--- src/rtl/adc_align_ctrl.sv ---
// Bitslip training and lock monitor for the ISERDES2 frame lane (clkdiv domain).
// Define ALIGN_STATS_EN to build the saturating loss-of-lock event counter.
module adc_align_ctrl #(
    parameter logic [7:0]  PATTERN   = 8'hf0,
    parameter int unsigned SETTLE    = 4,
    parameter int unsigned MATCH_CNT = 16,
    parameter int unsigned MAX_SLIPS = 8,
    parameter int unsigned LOSS_CNT  = 4
) (
    input  logic       clk,
    input  logic       rst_n,
    input  logic       start,
    input  logic       retrain_en,
    input  logic [7:0] frame_word,
    output logic       bitslip,
    output logic       busy,
    output logic       locked,
    output logic       fail,
    output logic [3:0] slip_count,
    output logic [7:0] relock_count
);

    typedef enum logic [2:0] {
        ST_IDLE, ST_WAIT, ST_CHECK, ST_SLIP, ST_LOCKED, ST_FAIL
    } state_t;

    localparam logic [3:0] SETTLE_LD  = 4'(SETTLE);
    localparam logic [3:0] SLIP_LIMIT = 4'(MAX_SLIPS);
    localparam logic [3:0] LOSS_LAST  = 4'(LOSS_CNT - 1);
    localparam logic [7:0] MATCH_LAST = 8'(MATCH_CNT - 1);

    state_t     state_reg;
    logic [3:0] settle_reg;
    logic [7:0] match_reg;
    logic [3:0] loss_reg;
    logic       word_match;

    assign word_match = (frame_word == PATTERN);

    always_ff @(posedge clk) begin
        if (!rst_n) begin
            state_reg  <= ST_IDLE;
            settle_reg <= '0;
            match_reg  <= '0;
            loss_reg   <= '0;
            bitslip    <= 1'b0;
            busy       <= 1'b0;
            locked     <= 1'b0;
            fail       <= 1'b0;
            slip_count <= '0;
        end else begin
            bitslip <= 1'b0;
            case (state_reg)
                ST_IDLE: begin
                    if (start) begin
                        state_reg  <= ST_WAIT;
                        busy       <= 1'b1;
                        fail       <= 1'b0;
                        slip_count <= '0;
                        match_reg  <= '0;
                        settle_reg <= SETTLE_LD;
                    end
                end
                ST_WAIT: begin
                    // One extra cycle at zero lets the ISERDES pipeline fully flush.
                    if (settle_reg == 4'd0) begin
                        state_reg <= ST_CHECK;
                    end else begin
                        settle_reg <= settle_reg - 4'd1;
                    end
                end
                ST_CHECK: begin
                    if (word_match) begin
                        if (match_reg == MATCH_LAST) begin
                            state_reg <= ST_LOCKED;
                            busy      <= 1'b0;
                            locked    <= 1'b1;
                            loss_reg  <= '0;
                            match_reg <= '0;
                        end else begin
                            match_reg <= match_reg + 8'd1;
                        end
                    end else begin
                        match_reg <= '0;
                        if (slip_count == SLIP_LIMIT) begin
                            state_reg <= ST_FAIL;
                            busy      <= 1'b0;
                            fail      <= 1'b1;
                        end else begin
                            state_reg  <= ST_SLIP;
                            bitslip    <= 1'b1;
                            slip_count <= slip_count + 4'd1;
                            settle_reg <= SETTLE_LD;
                        end
                    end
                end
                ST_SLIP: begin
                    state_reg <= ST_WAIT;
                end
                ST_LOCKED: begin
                    if (!word_match && loss_reg == LOSS_LAST) begin
                        loss_reg <= '0;
                    end else if (!word_match) begin
                        loss_reg <= loss_reg + 4'd1;
                    end else begin
                        loss_reg <= '0;
                    end
                    // A start request wins over a simultaneous loss-of-lock.
                    if (start || (!word_match && loss_reg == LOSS_LAST && retrain_en)) begin
                        state_reg  <= ST_WAIT;
                        locked     <= 1'b0;
                        busy       <= 1'b1;
                        slip_count <= '0;
                        match_reg  <= '0;
                        settle_reg <= SETTLE_LD;
                    end else if (!word_match && loss_reg == LOSS_LAST) begin
                        state_reg <= ST_IDLE;
                        locked    <= 1'b0;
                    end
                end
                ST_FAIL: begin
                    if (start) begin
                        state_reg  <= ST_WAIT;
                        busy       <= 1'b1;
                        fail       <= 1'b0;
                        slip_count <= '0;
                        match_reg  <= '0;
                        settle_reg <= SETTLE_LD;
                    end
                end
                default: begin
                    state_reg <= ST_IDLE;
                end
            endcase
        end
    end

`ifdef ALIGN_STATS_EN
    logic loss_event;

    assign loss_event = (state_reg == ST_LOCKED) && !word_match && (loss_reg == LOSS_LAST);

    always_ff @(posedge clk) begin
        if (!rst_n) begin
            relock_count <= '0;
        end else if (loss_event && relock_count != 8'hff) begin
            relock_count <= relock_count + 8'd1;
        end
    end
`else
    assign relock_count = 8'h00;
`endif

endmodule

--- config.mk ---
export PLATFORM = ihp-sg13g2
export DESIGN_NAME = adc_align_ctrl
export DESIGN_NICKNAME = d
export VERILOG_FILES = /design/src/rtl/adc_align_ctrl.sv
export SDC_FILE = /design/constraint.sdc
export NUM_CORES = 1
export LEC_CHECK = 0
export BUFFER_PORTS_ARGS = -buffer_cell sg13g2_buf_2
export CAP_MARGIN = 40
export CORE_ASPECT_RATIO = 0.5
export CORE_MARGIN = 20
export CORE_UTILIZATION = 25
export CTS_CLUSTER_DIAMETER = 30
export DETAILED_ROUTE_END_ITERATION = 10
export SLEW_MARGIN = 10
export SYNTH_ARGS = -nofsm -noshare
export SYNTH_HDL_FRONTEND = slang
export SYNTH_SLANG_ARGS = --single-unit
--- constraint.sdc ---
create_clock -name clk -period 3.7 [get_ports clk]
set_input_delay 0.925 -clock clk [delete_from_list [all_inputs] [get_ports clk]]
set_output_delay 0.925 -clock clk [all_outputs]
set_load 0.02 [all_outputs]
# Yosys cells after proc, flatten, opt, wreduce, memory -nomap -nowiden
# Index checks and enable logic that the tools add are counted.
# word_totals
regBits	27
in_bits	12
out_inout_bits	16
# classes
add_sub_neg	4
n_eq_ne	21
muxes	45
bitwise	2
n_reduce_logical	20
# op_table
operator	n
$mux 4	13
$mux 8	4
$pmux 8 s3	1
$mux 3	7
$ne 2x2->1 const B	8
$pmux 4 s4	1
$pmux 3 s5	1
$mux 1	13
$pmux 4 s3	1
$reduce_and 4->1	3
$reduce_and 5->1	2
$ne 3x3->1 const B	3
$add 4x1->4 const B	2
$add 8x1->8 const B	1
$eq 8x4->1 const B	1
$eq 8x8->1 const B	1
$pmux 4 s2	1
$eq 3x2->1 const B	2
$eq 3x3->1 const B	2
$reduce_and 3->1	2
$reduce_and 6->1	1
$eq 4x2->1 const B	1
$eq 4x4->1 const B	1
$logic_not 4->1	1
15 further kinds	19

# Depth between registers and ports, before layout
# Gate-level depths: netlist (run 1).
# depth
ltp_word	7
mapped_depth	7
mapped_depth_nobuf	6

# Least setup slack after synthesis (run 1)
# OpenSTA, ideal clock, no wires.
# synth_timing
kind	input -> register
start	input port frame_word[7]
end	register slip_count[2]
setup_time_ns	0.125
t_arrival_ns	1.760
t_required_ns	3.575
path_slack_ns	1.815
stages	7
n_path_buf	1
cell_sequence	and4_2 -> and4_1 -> buf_4 -> a21o_1 -> or3_2 -> or4_1 -> a21oi_2
# synth_via
elab_chain_cells	7
word_cells_on_any_way	8
cone_classes	eq/ne (3); reduce/logical (5)
# synth_rtl
element	line	rtl
start, declared	14	input logic [7:0] frame_word,
$eq 8x8->1 *	38	assign word_match = (frame_word == PATTERN);
$logic_not 1->1	109	if (start || (!word_match && loss_reg == LOSS_LAST && retrain_en)) begin
$logic_and 1x1->1 (2 in a row)	109	
$logic_or 1x1->1	109	
$ne 2x2->1 (no source line)	--	
$reduce_and 5->1 (no source line) *	--	
end signal, assigned	92	slip_count <= slip_count + 4'd1;
end, declared	19	output logic [3:0] slip_count,
# Mark *: on every way between the ends. The rest lies on a longest branch, timed or not.
# A chain may end at the register's enable or synchronous reset.

# Final worst setup path (run 1)
# layout_timing
start	input port frame_word[2]
end	register loss_reg[1]
# layout_via
elab_chain_cells	5
word_cells_on_any_way	8
cone_classes	eq/ne (2); mux (3); reduce/logical (3)
# layout_rtl
element	line	rtl
$eq 8x8->1 *	38	
$logic_not 1->1	101	if (!word_match && loss_reg == LOSS_LAST) begin
$logic_and 1x1->1	101	
$mux 4	101	
$pmux 4 s2	53	case (state_reg)
end signal, assigned	104	loss_reg <= loss_reg + 4'd1;
end, declared	35	logic [3:0] loss_reg;
# Marked as above.

==> results of run 1 <==
==> stage by stage <==
step           cells  util, %  hold WS (ns)
6_report         250     30.8         0.283
5_1_grt          250     30.8         0.304
4_1_cts          250     30.8         0.283
3_5_place_dp     244     29.7         0.274
3_3_place_gp     244     29.7         0.264
2_1_floorplan    235        -         0.249
==> path summary, 6_finish.rpt <==
check	startpoint	end	slack, ns	cells after the start
max reg2reg	state_reg[1]	loss_reg[1]	2.13	6
max	frame_word[2]	loss_reg[1]	1.48	7
min reg2reg	settle_reg[3]	settle_reg[3]	0.28	2
min	settle_reg[3]	settle_reg[3]	0.28	2
==> synthesized netlist by cell type <==
library cell / count
sg13g2_a21o_1: 3
sg13g2_a21oi_1: 28
sg13g2_a21oi_2: 1
sg13g2_a221oi_1: 1
sg13g2_a22oi_1: 4
sg13g2_and2_1: 9
sg13g2_and2_2: 1
sg13g2_and3_1: 4
sg13g2_and4_1: 2
sg13g2_and4_2: 1
sg13g2_buf_1: 9
sg13g2_buf_2: 1
sg13g2_buf_4: 2
sg13g2_dfrbpq_1: 27
sg13g2_dlygate4sd2_1: 1
sg13g2_inv_1: 7
sg13g2_mux2_1: 1
sg13g2_nand2_1: 18
sg13g2_nand2_2: 1
sg13g2_nand2b_1: 7
sg13g2_nand3_1: 5
sg13g2_nand3b_1: 3
sg13g2_nand4_1: 3
sg13g2_nor2_1: 16
sg13g2_nor2_2: 1
sg13g2_nor2b_1: 5
sg13g2_nor2b_2: 1
sg13g2_nor3_1: 9
sg13g2_nor4_1: 4
sg13g2_nor4_2: 1
sg13g2_o21ai_1: 18
sg13g2_or2_1: 2
sg13g2_or3_2: 2
sg13g2_or4_1: 2
sg13g2_tiehi: 1
sg13g2_tielo: 1
==> area by class of cell <==
| type | count | area (um^2) | area share (%) |
|---|---|---|---|
| Tie cell | 35 | 254 | 7.48 |
| Multi-Input combinational cell | 153 | 1460 | 43.1 |
| Clock inverter | 1 | 5.44 | 0.160 |
| Timing Repair Buffer | 22 | 194 | 5.72 |
| Inverter | 7 | 38.1 | 1.12 |
| Sequential cell | 27 | 1320 | 38.9 |
| Clock buffer | 5 | 118 | 3.47 |
==> per-layer routing <==
layer   vias to the layer above  part of all wire [%]  track usage, %
Metal5                        -                  0.15               0
Metal4                        2                   2.9          0.0391
Metal3                       39                    41            4.83
Metal2                      663                    56            8.61
Metal1                      786                     -               -
==> power by group through the flow <==
stage                     clock (uW)  combinational, uW  sequential, uW
after floorplan                    0                136             467
after global placement             0                175             467
after detailed placement           0                179             468
after CTS                        173                180             464
after global routing             182                201             467
final                            168                181             464
==> worst max-delay path, delay by kind of cell <==
kind / cells / cell delay, ns
AND/OR/NAND/NOR: 3 / 0.67
buffers and inverters: 1 / 0.06
AO/OA/AOI/OAI: 3 / 0.58
==> cell families (layout without fill, tap and decap cells) <==
| kind of cell | count (synthesis) | count (layout) |
|---|---|---|
| and+or+nand+nor | 97 | 97 |
| muxes | 1 | 1 |
| DFF | 27 | 27 |
| buffers and inverters | 20 | 35 |
| other | 2 | 35 |
| AOI/OAI and AO/OA | 55 | 55 |
==> impl_metrics.csv, run 1 <==
group,metric,value,unit
power,switching_share,24.3,%
power,max-vdd-ir-drop,3.57,mV
yosys,synth_top_area_share,44.7,%
timing,maxClockFrequency,451,MHz
detailed_routing,num_vias,1490,
yosys,ys_top_cells_by_area,"sg13g2_dfrbpq_1 (45%), sg13g2_a21oi_1 (8.6%), sg13g2_o21ai_1 (5.5%)",
detailed_routing,antenna_violation_net_count_after_detailed_routing,0,
timing,finalSetupViolCount,0,
global_route,grt_max_degree,9,
finish,drive_gt1_share,13.2,%
yosys,synth.yosys.warnings,1,
clocking,post_cts.resized_instances,0,
yosys,synth.mux.area_fraction,0.614,%
yosys,post_synth_inst_count,202,
timing,number_of_max_fanout_violations_in_the_final_report,0,
setup_path,slowest_delay,0.41,ns
clocking,clkSinkCount,27,
setup_path,cpMaxStageDelayCell,"sg13g2_nand4_1",
clocking,tritoncts,"done",
detailed_routing,post_drt_wl_per_cell,21.9,um
finish,mostFrequentLayoutCell,"sg13g2_a21oi_1",
power,static-leakage-power,0.488,uW
die,fp.coreArea,11000,um^2
yosys,synthDistinctLibCells,36,
global_route,antenna_found_initial,0,
setup_path,required_time_reported_for_the_critical_path_endpoint,3.72,ns
die,rows,19,
die,die-area,22700,um^2
setup_path,crit_path_max_fanout,8,
clocking,ctsLongestPathBuffers,2,
timing,final.setup.tns,0,ns
setup_path,path_class,"in -> reg",
clocking,clock_transition_at_the_registers_of_the_reported_paths,0.03,ns
timing,slew_viol_final,0,
yosys,synth_comb_area_leader,"simple AND/OR/NAND/NOR gates",
detailed_routing,wl,5.47,mm
detailed_routing,metal2Wirelength,3.08,mm
global_route,number_of_global_route_vias_before_repair,1440,
timing,final.setup_skew,0.00304,ns
timing,worst_pin_slew,0.398,ns
detailed_routing,remaining_drc_errors,0,
yosys,mappedNetlistArea,2960,um^2
clocking,root_buffer,"sg13g2_buf_8",
finish,layout.cell_area.non_filler,3400,um^2
clocking,clkLatencyLatePin,0.14,ns
die,height_of_the_chip,117,um
place,dp_hpwl,4.41,mm
global_route,grt_first_pass_wirelength,8.64,mm
detailed_routing,wl_metal4,159,um
setup_path,crit_chain,"buf_2 > nor4_2 > nand4_1 > o21ai_1 > o21ai_1 > a22oi_1 > nor2_1",
power,power_per_unit_of_standard_cell_area,239,nW/um^2
yosys,synth_seq_cells,27,
yosys,compound_gate_fraction_of_synth_area,17.8,%
timing,timing.slew.headroom,84.1,%
yosys,synth_top_area_cell,"sg13g2_dfrbpq_1",
place,pre_cts_slack,1.36,ns
finish,finish.net_count,263,
clocking,total_clock_buffers_created_by_cts,5,
die,floorplan.tapcells,0,
power,share_seq_of_total_power,57.1,%
min_path,worstHoldPathType,"reg -> reg",
detailed_routing,dr.pass1.iters,4,
timing,fin_crit_sh,59.9,%
place,finalWeightedCongestion,0.527,
power,power_report.internal_total,615,uW
power,design_power_total,813,uW
timing,number_of_hold_violations_in_the_final_report,0,
clocking,cts_setup_buffers,0,
setup_path,cp-end-kind,"flip-flop",
clocking,cts_hold_repair.buffers,0,
die,fp.dieW,194,um
power,share_comb_of_total_power,22.2,%
finish,antenna_cells_inserted,0,
status,result_of_the_run,"completed",
finish,number_of_flip_flops_under_the_largest_register_name,8,
setup_path,cpMostUsedCell,"sg13g2_o21ai_1",
timing,setup_slack,1.48,ns
clocking,ctsHtreeMaxLevel,2,
finish,area_delta_synth_final,14.8,%
power,switchingPower,197,uW
timing,rsz_0062_raised_after_global_routing,"false",
global_route,overall_routing_resource_usage,3.27,%
detailed_routing,drt_iter0_drc,108,
global_route,grt_overflow,0,
setup_path,arrival,2.24,ns
detailed_routing,routed_via_density,5.96,
finish,fillerInstances,743,
yosys,synth_seq_area_share,44.7,%
timing,min_period,2.22,ns
yosys,synth.avg_cell_area,14.6,um^2
run,drv_cap,0,
power,power_frac_clock,20.7,%
finish,mostFrequentLayoutCells,"sg13g2_a21oi_1 (28), sg13g2_dfrbpq_1 (27), sg13g2_tiehi (27)",
detailed_routing,metal3_wirelength,2.22,mm
die,pin_count,28,
yosys,post_synth_xor_area_fraction,0,%
die,floorplan.initialDensity,26.8,%
setup_path,critical_path.startpoint_type,"input port",
place,dpl-instance-area,3270,um^2
place,input_output_buffers,19,
yosys,synth_simple_gate_area_share,31.0,%
(Power assumes the default switching activity.)
==> inputs of run 2 (changes only) <==
--- a/config.mk
+++ b/config.mk
@@ -5,6 +5,7 @@
 export SDC_FILE = /design/constraint.sdc
 export NUM_CORES = 1
 export LEC_CHECK = 0
+export ABC_AREA = 1
 export BUFFER_PORTS_ARGS = -buffer_cell sg13g2_buf_2
 export CAP_MARGIN = 40
 export CORE_ASPECT_RATIO = 0.5
==> constraint.sdc (replaced) <==
create_clock -name clk -period 2 [get_ports clk]
set_input_delay 0.5 -clock clk [delete_from_list [all_inputs] [get_ports clk]]
set_output_delay 0.5 -clock clk [all_outputs]
set_load 0.02 [all_outputs]
==> impl_metrics.csv, run 2 <==
group,metric,value,unit
timing,timing.slew.headroom,87.5,%
power,static-leakage-power,0.480,uW
detailed_routing,post_drt_wl_per_cell,17.6,um
clocking,total_clock_buffers_created_by_cts,5,
timing,rsz_0062_raised_after_global_routing,"false",
timing,number_of_max_fanout_violations_in_the_final_report,0,
finish,seq_area,1320,um^2
place,dpl-instance-area,3310,um^2
place,dp_hpwl,3.99,mm
power,max-vdd-ir-drop,4.70,mV
detailed_routing,routed_via_density,5.09,
setup_path,cp-end-kind,"flip-flop",
finish,number_of_flip_flops_under_the_largest_register_name,8,
yosys,post_synth_inst_count,226,
yosys,synth_seq_cells,27,
die,height_of_the_chip,117,um
setup_path,path_class,"in -> reg",
yosys,mappedNetlistArea,2950,um^2
detailed_routing,remaining_drc_errors,0,
clocking,cts_setup_buffers,0,
yosys,synth.avg_cell_area,13.1,um^2
setup_path,cpMaxStageDelayCell,"sg13g2_nand3_1",
yosys,yosys.cell_count.top_type,"sg13g2_nor2_1",
detailed_routing,drt_iter0_drc,27,
power,power_per_unit_of_standard_cell_area,493,nW/um^2
clocking,ctsHtreeMaxLevel,2,
global_route,number_of_global_route_vias_before_repair,1431,
setup_path,critical_path.startpoint_type,"input port",
setup_path,crit_chain,"buf_2 > inv_1 > nand2_1 > nor2_1 > nand2_2 > nand3_1 > nand3_1 > nand3_1 > buf_1 > nand2_1 > a21oi_1",
global_route,overall_routing_resource_usage,2.96,%
timing,fin_crit_sh,75.8,%
die,pin_count,28,
yosys,synth_top_area_cell,"sg13g2_dfrbpq_1",
setup_path,crit_cells,11,
timing,min_period,1.52,ns
clocking,cts_hold_repair.buffers,0,
setup_path,r2r-end,"slip_count[2]",
timing,maxClockFrequency,659,MHz
min_path,hold_path.startpoint,"settle_reg[3]",
setup_path,timing.reg2reg.setup_slack,0.66,ns
finish,fillerInstances,757,
finish,finish.net_count,290,
min_path,hold_depth,2,
die,floorplan.initialDensity,26.8,%
min_path,min_to,"settle_reg[3]",
setup_path,cpMostUsedCell,"sg13g2_nand3_1",
die,fp.dieW,194,um
yosys,synth_top_area_share,44.8,%
finish,area_of_combinational_cells_with_multiple_inputs,1380,um^2
finish,layout.cell_area.non_filler,3430,um^2
setup_path,reg2reg_depth,8,
global_route,antenna_found_initial,0,
setup_path,crit_path_max_fanout,8,
clocking,clock_transition_at_the_registers_of_the_reported_paths,0.03,ns
place,pre_cts_slack,0.343,ns
clocking,clkLatencyLatePin,0.14,ns
global_route,grt_overflow,0,
timing,final.setup_skew,0.00266,ns
detailed_routing,wl,4.89,mm
die,fp.coreArea,11000,um^2
die,floorplan.tapcells,0,
finish,mostFrequentLayoutCell,"sg13g2_nor2_1",
setup_path,required_time_reported_for_the_critical_path_endpoint,2.01,ns
yosys,ys_top_cells_by_area,"sg13g2_dfrbpq_1 (45%), sg13g2_nor2_1 (10%), sg13g2_nand2_1 (9.3%)",
global_route,grt_max_degree,9,
finish,antenna_cells_inserted,0,
timing,finalSetupViolCount,0,
clocking,tritoncts,"done",
place,input_output_buffers,19,
detailed_routing,dr.pass1.iters,4,
timing,worst_pin_slew,0.313,ns
detailed_routing,antenna_violation_net_count_after_detailed_routing,0,
yosys,synth.yosys.warnings,1,
detailed_routing,num_vias,1410,
yosys,synth_seq_area_share,44.8,%
clocking,clkSinkCount,27,
die,rows,19,
yosys,synthTopCellsByCount,"sg13g2_nor2_1 (41), sg13g2_nand2_1 (38), sg13g2_dfrbpq_1 (27)",
setup_path,crit_buf_inv,3,
timing,final.setup.tns,0,ns
yosys,synthDistinctLibCells,24,
yosys,synth_flop_cell,"sg13g2_dfrbpq_1",
timing,number_of_hold_violations_in_the_final_report,0,
finish,drive_gt1_share,12.3,%
finish,mostFrequentLayoutCells,"sg13g2_nor2_1 (41), sg13g2_nand2_1 (38), sg13g2_inv_1 (27), sg13g2_dfrbpq_1 (27), sg13g2_tiehi (27)",
timing,slew_viol_final,0,
clocking,root_buffer,"sg13g2_buf_8",
power,design_power_total,1690,uW
global_route,grt_first_pass_wirelength,7.98,mm
clocking,ctsLongestPathBuffers,2,
setup_path,worst_r2r_startpoint,"loss_reg[0]",
min_path,worstHoldPathType,"reg -> reg",
status,result_of_the_run,"completed",
timing,setup_slack,0.483,ns
run,drv_cap,0,
setup_path,slowest_delay,0.19,ns
die,die-area,22600,um^2
finish,area_delta_synth_final,16.3,%
place,finalWeightedCongestion,0.471,
clocking,post_cts.resized_instances,0,
setup_path,crit_family,"simple AND/OR/NAND/NOR gates",
setup_path,arrival,1.53,ns
## run 2: changes by cell type in the layout (fill, tap and decap cells not counted), moves of 5 or more
| cell | before | now |
|---|---|---|
| sg13g2_nor2_1 | 16 | 41 |
| sg13g2_nand2_1 | 18 | 38 |
| sg13g2_inv_1 | 8 | 27 |
| sg13g2_o21ai_1 | 18 | 7 |
| sg13g2_a21oi_1 | 28 | 18 |
| sg13g2_and2_1 | 9 | 0 |
| sg13g2_nand3_1 | 5 | 10 |
## run 2: layout make-up
class                      instances  share of cell area (%)
clock buffer                       5                    3.43
clock inverter                     1                   0.158
inverter                          27                    4.33
multi-input combinational        159                    40.3
sequential                        27                    38.5
tie                               35                    7.40
timing repair buffer              23                    5.86
## run 2: worst min-delay path: stages (launching register included)
cell and delay, ns:
sg13g2_dfrbpq_1 0.18, sg13g2_inv_1 0.03, sg13g2_nor3_1 0.03
## run 2: per-layer routing
layer | track usage [%] | vias up | part of all wire, % | wire length, um
Metal5 | 0 | - | 0 | 0
Metal4 | 0 | 0 | 0.082 | 4
Metal3 | 4.71 | 2 | 42 | 2070
Metal2 | 7.40 | 601 | 58 | 2820
Metal1 | - | 807 | - | -
## run 2: kinds of logic (layout without fill, tap and decap cells)
| group | count (synthesis) | in the layout | share of synthesized area [%] |
|---|---|---|---|
| AOI/OAI and AO/OA | 31 | 31 | 9.89 |
| xor gates and xnor gates | 6 | 6 | 2.95 |
| buffers and inverters | 38 | 56 | 7.81 |
| DFF | 27 | 27 | 44.8 |
| other | 2 | 35 | 0.492 |
| and+or+nand+nor | 122 | 122 | 34.1 |
## run 2: per-stage QoR
step	instances	hold slack [ns]	utilization, %
final	277	0.273	31.2
after global routing	277	0.291	31.2
after CTS	277	0.278	31.2
after detailed placement	271	0.269	30.1
after global placement	271	0.268	30.1
after floorplan	259	0.255	-
## run 2: where the power goes
part	switching (uW)	internal (uW)
Combinational	303	172
Sequential	50.1	852
Clock	128	186
Total	481	1210
## run 2: worst max path at each step
stage / start / to
after floorplan: frame_word[1] / loss_reg[3]
after global placement: frame_word[0] / match_reg[1]
after detailed placement: frame_word[0] / match_reg[7]
after CTS: frame_word[0] / match_reg[7]
after global routing: frame_word[2] / match_reg[7]
final: frame_word[0] / match_reg[7]
==> inputs of run 3 (changes only) <==
--- a/config.mk
+++ b/config.mk
@@ -5,7 +5,7 @@
 export SDC_FILE = /design/constraint.sdc
 export NUM_CORES = 1
 export LEC_CHECK = 0
-export ABC_AREA = 1
+export ABC_AREA = 0
 export BUFFER_PORTS_ARGS = -buffer_cell sg13g2_buf_2
 export CAP_MARGIN = 40
 export CORE_ASPECT_RATIO = 0.5
==> constraint.sdc (replaced) <==
create_clock -name clk -period 1.35 [get_ports clk]
set_input_delay 0.3375 -clock clk [delete_from_list [all_inputs] [get_ports clk]]
set_output_delay 0.3375 -clock clk [all_outputs]
set_load 0.02 [all_outputs]
==> impl_metrics.csv, run 3 (same netlist as run 1, synthesis figures left out) <==
group,metric,value,unit
status,result_of_the_run,"completed",
finish,mostFrequentLayoutCells,"sg13g2_a21oi_1 (27), sg13g2_dfrbpq_1 (27), sg13g2_tiehi (27)",
detailed_routing,remaining_drc_errors,0,
min_path,hold_path.startpoint,"settle_reg[3]",
power,power_report.internal_total,1700,uW
power,switching_share,24.8,%
setup_path,crit_chain,"nor2b_2 > and4_1 > a21o_1 > or3_2 > or4_1 > a21oi_2",
setup_path,cp-end-kind,"flip-flop",
detailed_routing,drt_iter0_drc,83,
detailed_routing,dr.pass1.iters,4,
place,finalWeightedCongestion,0.522,
min_path,worstHoldPathType,"reg -> reg",
global_route,grt_first_pass_wirelength,8.97,mm
timing,finalSetupViolCount,0,
power,switchingPower,564,uW
timing,setup_slack,0.0751,ns
power,static-leakage-power,0.478,uW
detailed_routing,metal3_wirelength,2.33,mm
global_route,antenna_found_initial,0,
finish,finish.net_count,280,
die,rows,19,
clocking,clkSinkCount,27,
setup_path,critical_path.startpoint_type,"flip-flop",
place,dp_hpwl,4.32,mm
place,pre_cts_slack,-0.0690,ns
die,pin_count,28,
finish,antenna_cells_inserted,0,
clocking,root_buffer,"sg13g2_buf_8",
finish,final-instance-count-excl-fill,267,
power,share_seq_of_total_power,56.2,%
global_route,grt_overflow,0,
die,fp.dieW,194,um
timing,fin_worst_hold_slack,0.275,ns
die,floorplan.initialDensity,26.8,%
clocking,clkLatencyLatePin,0.15,ns
clocking,total_clock_buffers_created_by_cts,5,
finish,layout.cell_area.non_filler,3550,um^2
finish,area_delta_synth_final,19.9,%
die,die-area,22700,um^2
global_route,overall_routing_resource_usage,3.39,%
power,power_per_unit_of_standard_cell_area,640,nW/um^2
clocking,ctsHtreeMaxLevel,2,
place,number_of_instances_in_the_placed_design,259,
setup_path,arrival,1.30,ns
die,height_of_the_chip,117,um
detailed_routing,metal2Wirelength,3.03,mm
timing,number_of_max_fanout_violations_in_the_final_report,0,
setup_path,worstSetupStartpoint,"state_reg[0]",
timing,rsz_0062_raised_after_global_routing,"false",
setup_path,cpMaxStageDelayCell,"sg13g2_dfrbpq_1",
setup_path,required_time_reported_for_the_critical_path_endpoint,1.38,ns
die,floorplan.tapcells,0,
clocking,tritoncts,"done",
power,share_comb_of_total_power,23.2,%
setup_path,path_class,"reg -> reg",
detailed_routing,wl_metal4,177,um
timing,number_of_hold_violations_in_the_final_report,0,
power,max-vdd-ir-drop,4.68,mV
finish,number_of_flip_flops_under_the_largest_register_name,8,
detailed_routing,post_drt_wl_per_cell,20.7,um
setup_path,crit_path_max_fanout,8,
place,input_output_buffers,19,
finish,layout.core_utilization,32.1,%
timing,fin_crit_sh,94.4,%
setup_path,worst_r2r_startpoint,"state_reg[0]",
timing,worst_pin_slew,0.312,ns
die,fp.coreArea,11000,um^2
timing,final.setup_skew,0.00276,ns
finish,drive_gt1_share,13.9,%
place,dpl-instance-area,3380,um^2
global_route,number_of_global_route_vias_before_repair,1527,
setup_path,slowest_delay,0.27,ns
global_route,grt_max_degree,9,
timing,slew_viol_final,0,
clocking,clock_transition_at_the_registers_of_the_reported_paths,0.03,ns
detailed_routing,routed_via_density,5.75,
detailed_routing,num_vias,1536,
timing,maxClockFrequency,784,MHz
timing,min_period,1.27,ns
detailed_routing,antenna_violation_net_count_after_detailed_routing,0,
timing,timing.slew.headroom,87.5,%
detailed_routing,wl,5.53,mm
clocking,ctsLongestPathBuffers,2,
power,power_frac_clock,20.6,%
run,drv_cap,0,
[run 3: routing by layer]
layer | share of wire, % | vias up | global-route usage (%)
Metal4 | 3.2 | 0 | 0
Metal5 | 0 | - | 0
Metal3 | 42 | 33 | 5.25
Metal2 | 55 | 682 | 8.67
Metal1 | - | 821 | -
[run 3: area by class of cell]
type                    instances  area [um^2]
fillers                       745         7490
multi-input cells             153         1490
clock buffers                   5          118
repair buffers                 39          319
flip-flops and latches         27         1320
inverters                       7         38.1
clock inverters                 1         5.44
tie cells                      35          254
[run 3: power by group through the flow]
stage               Clock, uW  Sequential, uW  Combinational (uW)
finish                    467            1270                 527
global route              521            1280                 588
CTS                       490            1270                 514
detailed placement          0            1280                 513
global placement            0            1280                 503
floorplan                   0            1280                 373
[run 3: path summary, 6_finish.rpt]
path / end / slack, ns / cells past startpoint
max reg2reg: slip_count[2] / 0.08 / 6
min: settle_reg[3] / 0.27 / 2
max: slip_count[2] / 0.08 / 6
min reg2reg: settle_reg[3] / 0.27 / 2
[run 3: metrics by stage]
stage	TNS (ns)	power [uW]
after floorplan	0	1650
after global placement	-0.334	1780
after detailed placement	-0.616	1790
after CTS	0	2270
after global routing	0	2390
final	0	2270
[run 3: what timing repair did]
action                                  CTS  global route
gates resized for setup                   0             3
hold buffers                              0             0
setup buffers                             0             2
endpoints found under the setup margin    0             7
[run 3: worst max-delay path: cells and delay by family (launching register included)]
kind,cells,cell delay [ns]
compound gates,2,0.21
flops,1,0.27
simple gates,4,0.67
